`config.mk`:
```
export PLATFORM = ihp-sg13g2
export DESIGN_NAME = vector_unpack_serial_flat
export DESIGN_NICKNAME = d
export VERILOG_FILES = /design/src/rtl/vector_unpack_serial_if.sv /design/src/rtl/vector_unpack_serial.sv /design/src/flat_wrapper.sv
export SDC_FILE = /design/constraint.sdc
export NUM_CORES = 1
export LEC_CHECK = 0
export ABC_AREA = 0
export BUFFER_PORTS_ARGS = -buffer_cell sg13g2_buf_2
export CAP_MARGIN = 15
export CORE_AREA = 18 18 81 84
export DETAILED_ROUTE_END_ITERATION = 10
export DIE_AREA = 0 0 99 102
export PLACE_DENSITY = 0.62
export SYNTH_ARGS = -nofsm -noshare
export SYNTH_HDL_FRONTEND = slang
export SYNTH_SLANG_ARGS = --single-unit
```
`constraint.sdc`:
```
create_clock -name clk -period 1.3 [get_ports clk]
set_input_delay 0.065 -clock clk [delete_from_list [all_inputs] [get_ports clk]]
set_output_delay 0.065 -clock clk [all_outputs]
set_load 0.01 [all_outputs]
```
`src/rtl/vector_unpack_serial_if.sv`:
```
// Handshake bundle for vector_unpack_serial: packed-word input channel and lane-serial output.
// The slave modport is the unpacker; the master modport is the producer/consumer pair around it.
interface vector_unpack_serial_if #(
   parameter int unsigned LANE_W    = 4,
   parameter int unsigned NUM_LANES = 3
);
   localparam int unsigned IDX_W  = $clog2(NUM_LANES);
   localparam int unsigned DATA_W = NUM_LANES * LANE_W;

   logic              in_valid;
   logic              in_ready;
   logic [DATA_W-1:0] in_data;
   logic              out_valid;
   logic              out_ready;
   logic [LANE_W-1:0] out_data;
   logic [IDX_W-1:0]  out_lane;
   logic              out_last;

   modport slave (
      input  in_valid,
      input  in_data,
      input  out_ready,
      output in_ready,
      output out_valid,
      output out_data,
      output out_lane,
      output out_last
   );

   modport master (
      output in_valid,
      output in_data,
      output out_ready,
      input  in_ready,
      input  out_valid,
      input  out_data,
      input  out_lane,
      input  out_last
   );
endinterface

```
`src/rtl/vector_unpack_serial.sv`:
```
// Serialises one packed word of NUM_LANES lanes into a lane-per-transfer stream, lane 0 first,
// with registered valid/data/lane/last and a zero-bubble reload on the last-lane fire.
module vector_unpack_serial #(
   parameter int unsigned LANE_W    = 4,
   parameter int unsigned NUM_LANES = 3
) (
   input logic                   clk,
   input logic                   rst_n,
   input logic                   clr,
   vector_unpack_serial_if.slave bus
);
   localparam int unsigned IDX_W     = $clog2(NUM_LANES);
   localparam int unsigned DATA_W    = NUM_LANES * LANE_W;
   localparam logic [IDX_W-1:0] LAST_LANE = IDX_W'(NUM_LANES - 1);

   typedef enum logic [0:0] {StIdle, StSend} state_e;

   state_e            state_q, state_d;
   logic [DATA_W-1:0] hold_q, hold_d;
   logic              out_valid_q, out_valid_d;
   logic [LANE_W-1:0] out_data_q, out_data_d;
   logic [IDX_W-1:0]  out_lane_q, out_lane_d;
   logic              out_last_q, out_last_d;

   logic             in_ready;
   logic             accept;
   logic             fire;
   logic [IDX_W-1:0] lane_inc;

   assign fire     = out_valid_q & bus.out_ready;
   // Ready on the last-lane fire lets the next word load with no bubble.
   assign in_ready = ~clr & ((state_q == StIdle) | (fire & out_last_q));
   assign accept   = bus.in_valid & in_ready;
   assign lane_inc = out_lane_q + IDX_W'(1);

   always_comb begin
      state_d     = state_q;
      hold_d      = hold_q;
      out_valid_d = out_valid_q;
      out_data_d  = out_data_q;
      out_lane_d  = out_lane_q;
      out_last_d  = out_last_q;

      if (clr) begin
         state_d     = StIdle;
         out_valid_d = 1'b0;
         out_lane_d  = '0;
         out_last_d  = 1'b0;
      end else begin
         if (fire) begin
            if (out_last_q) begin
               // Data and lane index keep their final values after the word completes.
               state_d     = StIdle;
               out_valid_d = 1'b0;
            end else begin
               out_data_d = hold_q[LANE_W-1:0];
               hold_d     = hold_q >> LANE_W;
               out_lane_d = lane_inc;
               out_last_d = (lane_inc == LAST_LANE);
            end
         end
         if (accept) begin
            state_d     = StSend;
            out_valid_d = 1'b1;
            out_data_d  = bus.in_data[LANE_W-1:0];
            hold_d      = bus.in_data >> LANE_W;
            out_lane_d  = '0;
            out_last_d  = 1'b0;
         end
      end
   end

   always_ff @(posedge clk or negedge rst_n) begin
      if (!rst_n) begin
         state_q     <= StIdle;
         hold_q      <= '0;
         out_valid_q <= 1'b0;
         out_data_q  <= '0;
         out_lane_q  <= '0;
         out_last_q  <= 1'b0;
      end else begin
         state_q     <= state_d;
         hold_q      <= hold_d;
         out_valid_q <= out_valid_d;
         out_data_q  <= out_data_d;
         out_lane_q  <= out_lane_d;
         out_last_q  <= out_last_d;
      end
   end

   assign bus.in_ready  = in_ready;
   assign bus.out_valid = out_valid_q;
   assign bus.out_data  = out_data_q;
   assign bus.out_lane  = out_lane_q;
   assign bus.out_last  = out_last_q;

`ifndef SYNTHESIS
   a_valid_in_send: assert property (@(posedge clk) disable iff (!rst_n)
      out_valid_q |-> (state_q == StSend));
   a_lane_range: assert property (@(posedge clk) disable iff (!rst_n)
      out_valid_q |-> (out_lane_q <= LAST_LANE));
   a_last_match: assert property (@(posedge clk) disable iff (!rst_n)
      out_valid_q |-> (out_last_q == (out_lane_q == LAST_LANE)));
   a_stall_stable: assert property (@(posedge clk) disable iff (!rst_n)
      (out_valid_q && !bus.out_ready && !clr) |=>
      (out_valid_q && $stable(out_data_q) && $stable(out_lane_q)));
`endif
endmodule

```
`src/flat_wrapper.sv`:
```
// flat-port wrapper written by rule: the top's interface ports become plain ports
module vector_unpack_serial_flat 
#(
   parameter int unsigned LANE_W    = 4,
   parameter int unsigned NUM_LANES = 3
)
  (clk, rst_n, clr, bus_in_valid, bus_in_data, bus_out_ready, bus_in_ready, bus_out_valid, bus_out_data, bus_out_lane, bus_out_last);
  vector_unpack_serial_if #(.LANE_W(LANE_W), .NUM_LANES(NUM_LANES)) bus_i ();
  input logic clk;
  input logic rst_n;
  input logic clr;
  input wire logic [$bits(bus_i.in_valid)-1:0] bus_in_valid;
  input wire logic [$bits(bus_i.in_data)-1:0] bus_in_data;
  input wire logic [$bits(bus_i.out_ready)-1:0] bus_out_ready;
  output wire logic [$bits(bus_i.in_ready)-1:0] bus_in_ready;
  output wire logic [$bits(bus_i.out_valid)-1:0] bus_out_valid;
  output wire logic [$bits(bus_i.out_data)-1:0] bus_out_data;
  output wire logic [$bits(bus_i.out_lane)-1:0] bus_out_lane;
  output wire logic [$bits(bus_i.out_last)-1:0] bus_out_last;
  assign bus_i.in_valid = bus_in_valid;
  assign bus_i.in_data = bus_in_data;
  assign bus_i.out_ready = bus_out_ready;
  assign bus_in_ready = bus_i.in_ready;
  assign bus_out_valid = bus_i.out_valid;
  assign bus_out_data = bus_i.out_data;
  assign bus_out_lane = bus_i.out_lane;
  assign bus_out_last = bus_i.out_last;
  vector_unpack_serial #(.LANE_W(LANE_W), .NUM_LANES(NUM_LANES)) u_core (.clk(clk), .rst_n(rst_n), .clr(clr), .bus(bus_i));
endmodule
```
### Word level (Yosys, flattened, before mapping)

Index checks and enable logic that the tools add are counted.
Widths: inputs -> output; s select.

| storage, ports and cells | value |
|---|---|
| logic and storage cells | 40 |
| output and inout bits | 9 |
| register bits after elaboration | 20 |
| input bits | 17 |

| cells by class | value |
|---|---|
| add/sub/neg operators | 1 |
| multiplexer cells | 18 |
| eq/ne operators | 3 |
| bitwise logic cells | 7 |
| reduce and logical (&&, ||, !) cells | 6 |

Operators with widths:

| cell | number |
|---|---|
| $mux 12 | 3 |
| $mux 4 | 3 |
| $mux 1 | 8 |
| $mux 2 | 4 |
| $reduce_bool 3->1 | 2 |
| $and 1x1->1 | 4 |
| $reduce_and 2->1 | 2 |
| $ne 3x3->1 const B | 1 |
| $reduce_and 3->1 | 1 |
| $add 2x1->2 const B | 1 |
| $eq 2x2->1 const B | 1 |
| $ne 2x2->1 const B | 1 |
| $not 1->1 | 2 |
| $reduce_bool 2->1 | 1 |
| $or 1x1->1 | 1 |

### Depth between registers and ports, before layout

| logic depth | value |
|---|---|
| depth in word-level cells | 7 |
| mapped depth | 5 |
| gate-level depth less buffers | 4 |

### Worst setup path before layout

OpenSTA, ideal clock, no wires.

| path | value |
|---|---|
| path kind | flip-flop to flip-flop |
| start | register u_core.state_q |
| end | register u_core.out_data_q[1], in the netlist u_core.bus.out_data[1] |
| setup time | 122 ps |
| path buffers | 1 |
| data required time | 1,178 ps |
| cell stages (with the launch flop) | 6 |
| arrival | 832 ps |
| slack | 346 ps |
| clock period less this slack | 954 ps |
| path through | dfrbpq_1 nand2_2 nor3_2 buf_8 mux2_1 mux2_1 |

| between the ends | value |
|---|---|
| word-level cells in the longest chain between the ends | 7 |
| elaborated cells on any way between the ends | 10 |
| classes of those cells | eq/ne: 1; mux: 1; bitwise: 6; reduce/logical: 2 |

RTL lines:

| element | RTL line | source |
|---|---|---|
| from (decl) | vector_unpack_serial.sv:18 | `state_e state_q, state_d;` |
| from (signal assigned) | vector_unpack_serial.sv:75 | `state_q <= StIdle;` |
| from (signal assigned) | vector_unpack_serial.sv:82 | `state_q <= state_d;` |
| $and 1x1->1 (2 in series) | -- |  |
| $or 1x1->1 | vector_unpack_serial.sv:32 | `assign in_ready = ~clr & ((state_q == StIdle) \| (fire & out_last_q));` |
| $and 1x1->1 | vector_unpack_serial.sv:32 |  |
| $and 1x1->1 | vector_unpack_serial.sv:33 | `assign accept = bus.in_valid & in_ready;` |
| $ne 2x2->1 (no source line) / $reduce_bool 2->1 (equally long branches) | -- |  |
| $reduce_and 3->1 (no source line) | -- |  |
| to (signal assigned) | vector_unpack_serial.sv:85 | `out_data_q <= out_data_d;` |
| to (decl) | vector_unpack_serial.sv:21 | `logic [LANE_W-1:0] out_data_q, out_data_d;` |

Parallel ways exist; a longest one is shown, timed or not.
A chain may end at the register's enable or synchronous reset.

### Worst setup path in the final report

| path | value |
|---|---|
| start | register u_core.state_q |
| end | register u_core.out_data_q[0], in the netlist u_core.bus.out_data[0] |

Same word-level chain as after synthesis.

==> summary.md <==
| Metric | Value |
|---|---|
| Status | `complete, no violations` |
| CP arrival | `1.19 ns` |
| Number of setup violations in the final report | `0` |
| Number of I/O port buffers | `25` |
| Switching power | `200.4 µW` |
| Clock share of power | `15.8%` |
| Pwr Density | `695.1 mW/mm²` |
| Number of vias in the routed layout | `538` |
| R2R Path Start | `u_core.state_q` |
| Setup bufs post-CTS | `0` |
| Top cells by area, synth | `dfrbpq_1 56%, mux2_1 23%, nor3_1 3.2%` |
| Die area | `0.01010 mm²` |
| Worst-Margin Slew | `0.2262 ns` |
| Max-fanout violation count | `0` |
| FF-to-FF End | `u_core.bus.out_data[0]` |
| Crit-path max FO | `8` |
| Clk root buf | `buf_2` |
| TritonCTS buffer count | `5` |
| Worst-case clock skew | `0.003865 ns` |
| Final period utilization | `85.78%` |
| Simple-gate portion of the synthesized area | `11.47%` |
| Detail Route Antenna Nets | `0` |
| Vias in the first global route | `615` |
| Distinct cells, synth | `15` |
| Flops & latches, synth | `16` |
| Avg WL per Cell | `26.09 µm` |
| Finished Cell Area | `0.001680 mm²` |
| Largest family of logic cells by synthesized area | `multiplexers` |
| Via density | `5.785` |
| Clock H-tree levels | `2` |
| Xor/xnor share of the synthesized area | `2.062%` |
| Gp weighted congestion | `0.5086` |
| # IOs | `26` |
| Post-synthesis mux area share | `26.03%` |
| LEAKAGE | `153.5 nW` |
| Largest net degree at the start of global routing | `9` |
| Number of antenna violations at the first check in global routing | `0` |
| Reg2Reg Setup Slack | `0.18 ns` |
| Net Count, Synth | `77` |
| Die W | `99 µm` |
| Share of total power in sequential cells | `68.4%` |
| Syn Inst Count | `60` |
| RSZ-0062 raised after global routing | `no` |
| CORE AREA | `0.004010 mm²` |
| # Taps | `0` |
| Cell Area, Synth | `0.001408 mm²` |
| Total power | `1.168 mW` |
| Crit path from | `u_core.state_q` |
| DIE HEIGHT | `102 µm` |
| First drt pass iteration count | `4` |
| Placed Area | `0.001635 mm²` |
| Compound-Gate Fraction of Synth Area | `1.675%` |
| Clk Latency, worst-skew pair | `0.19 ns` |
| Post_cts resized | `0` |
| CP Capture Type | `flip-flop` |
| Crit path kind | `flip-flop to flip-flop` |
| CTS tree | `built` |
| Final hold violations | `0` |
| Initial DRC Count | `24` |
| GRT Residual Overflow | `0` |
| Setup TNS | `0 ns` |
| Synth top area share | `55.67%` |
| Commonest cells after routing, fill and taps aside | `31 x buf_2, 18 x mux2_1, 16 x dfrbpq_1` |
| Critical path, cell by cell | `nand2_2, nor3_2, buf_2, mux2_2, mux2_1` |
| N_diodes | `0` |
| Clock sink total | `16` |
| CP max-delay cell | `dfrbpq_1` |
| Switching part of the total power | `17.16%` |
| P&R area growth vs syn | `19.33%` |
| Critical Path Start Type | `flip-flop` |
| Post-DP HPWL | `1956 µm` |
| Fraction of layout cells with a size suffix above 1 | `40.86%` |
| R2r worst-path depth | `5` |
| Peak supply drop | `4297 µV` |
| Final #Nets | `112` |
| Fill cell count | `254` |
| Synth Area per Inst | `23.47 µm²` |
| P_int | `967.4 µW` |
| Worst EP required | `1.37 ns` |
| Worst Setup EP | `u_core.bus.out_data[0]` |
| Initial Util | `35.11%` |
| CTS max path bufs | `2` |
| First-pass GRT wire length | `3960 µm` |
| Combinational share of power | `15.8%` |
| Max-Cap Viols | `0` |
| Slew headroom | `90.98%` |
| DRC Markers | `0` |
| Synth warn | `1` |
| Crit path largest cell delay | `0.23 ns` |
| Register area share after synthesis | `55.67%` |
| Fmax achieved | `896.8 MHz` |
| Synth area leader | `dfrbpq_1` |
| Clk pin slew, worst setup/hold paths | `0.05 ns` |
| HP Class | `input port to async pin` |
| Hold buffers post-CTS | `0` |
| Commonest non-fill, non-tap cell in the layout | `buf_2` |
| Max Slew Vio Count | `0` |
| Final worst path period need | `1.115 ns` |
| Rows | `17` |
| Final WL | `2426 µm` |
| Total Routing Usage GR | `3.744%` |
synthesized netlist by cell type (all sizes together):
library cell,count
nor2b,4
and2,1
a21oi,2
buf,2
dfrbpq,16
inv,1
xnor2,2
mux2,20
nor3,6
nand2,3
nor2,3
through the flow:
step	hold slack (ns)	std cells	worst slack, ns	util [%]
6_report	0.04838	93	0.1849	41.90
5_1_grt	0.02933	93	0.08593	41.90
4_1_cts	0.04930	93	0.1836	41.90
3_5_place_dp	0.2397	88	0.2015	40.77
3_3_place_gp	0.2416	88	0.2390	40.77
2_1_floorplan	0.1209	60	0.3461	-
area by class of cell:
class                           count  area (µm²)  area share [%]
Clock buffer                        5       45.36           2.700
Inverter                            1       5.443          0.3240
Multi-Input combinational cell     41       580.6           34.56
Sequential cell                    16       783.8           46.65
Timing Repair Buffer               30       264.9           15.77
worst min path at each step:
stage,from,end,slack (ns),cells after the start
floorplan,clr,u_core.state_q,0.12,1
global placement,rst_n,u_core.hold_q[4],0.24,1
detailed placement,rst_n,u_core.hold_q[4],0.24,1
CTS,rst_n,u_core.hold_q[4],0.05,1
global route,rst_n,u_core.hold_q[4],0.03,1
finish,rst_n,u_core.hold_q[4],0.05,1
state kept, by name, indices dropped and copies added (netlist names):
name                 cells
u_core.bus.out_last      1
u_core.bus.out_lane      2
u_core.bus.out_data      4
u_core.hold_q            8
u_core.state_q           1
cell families after synthesis:
kind of cell           Yosys count
multiplexers                    20
AND/OR/NAND/NOR                 17
flip-flops                      16
buffers and inverters            3
AO/OA/AOI/OAI                    2
XOR/XNOR                         2
power groups by stage:
stage | Combinational, mW | Sequential (mW) | Clock, mW
after floorplan | 0.115 | 0.808 | 0
after global placement | 0.185 | 0.808 | 0
after detailed placement | 0.187 | 0.809 | 0
after CTS | 0.188 | 0.800 | 0.186
after global routing | 0.203 | 0.805 | 0.213
final | 0.185 | 0.799 | 0.184
routing by layer:
metal | global-route usage (%) | routed length, µm | vias to the layer above
Metal1 | - | - | 288
Metal3 | 7.395 | 1309 | 6
Metal2 | 7.522 | 1106 | 242
Metal4 | 0 | 6 | 2
Metal5 | 0 | 4 | -
worst max-delay path, delay by kind of cell, from the launching register on:
family	cells	cell delay (ns)
muxes	2	0.31
buffers and inverters	1	0.19
DFF	1	0.23
and+or+nand+nor	2	0.27
Note: power is estimated with default switching activity, not from simulation.
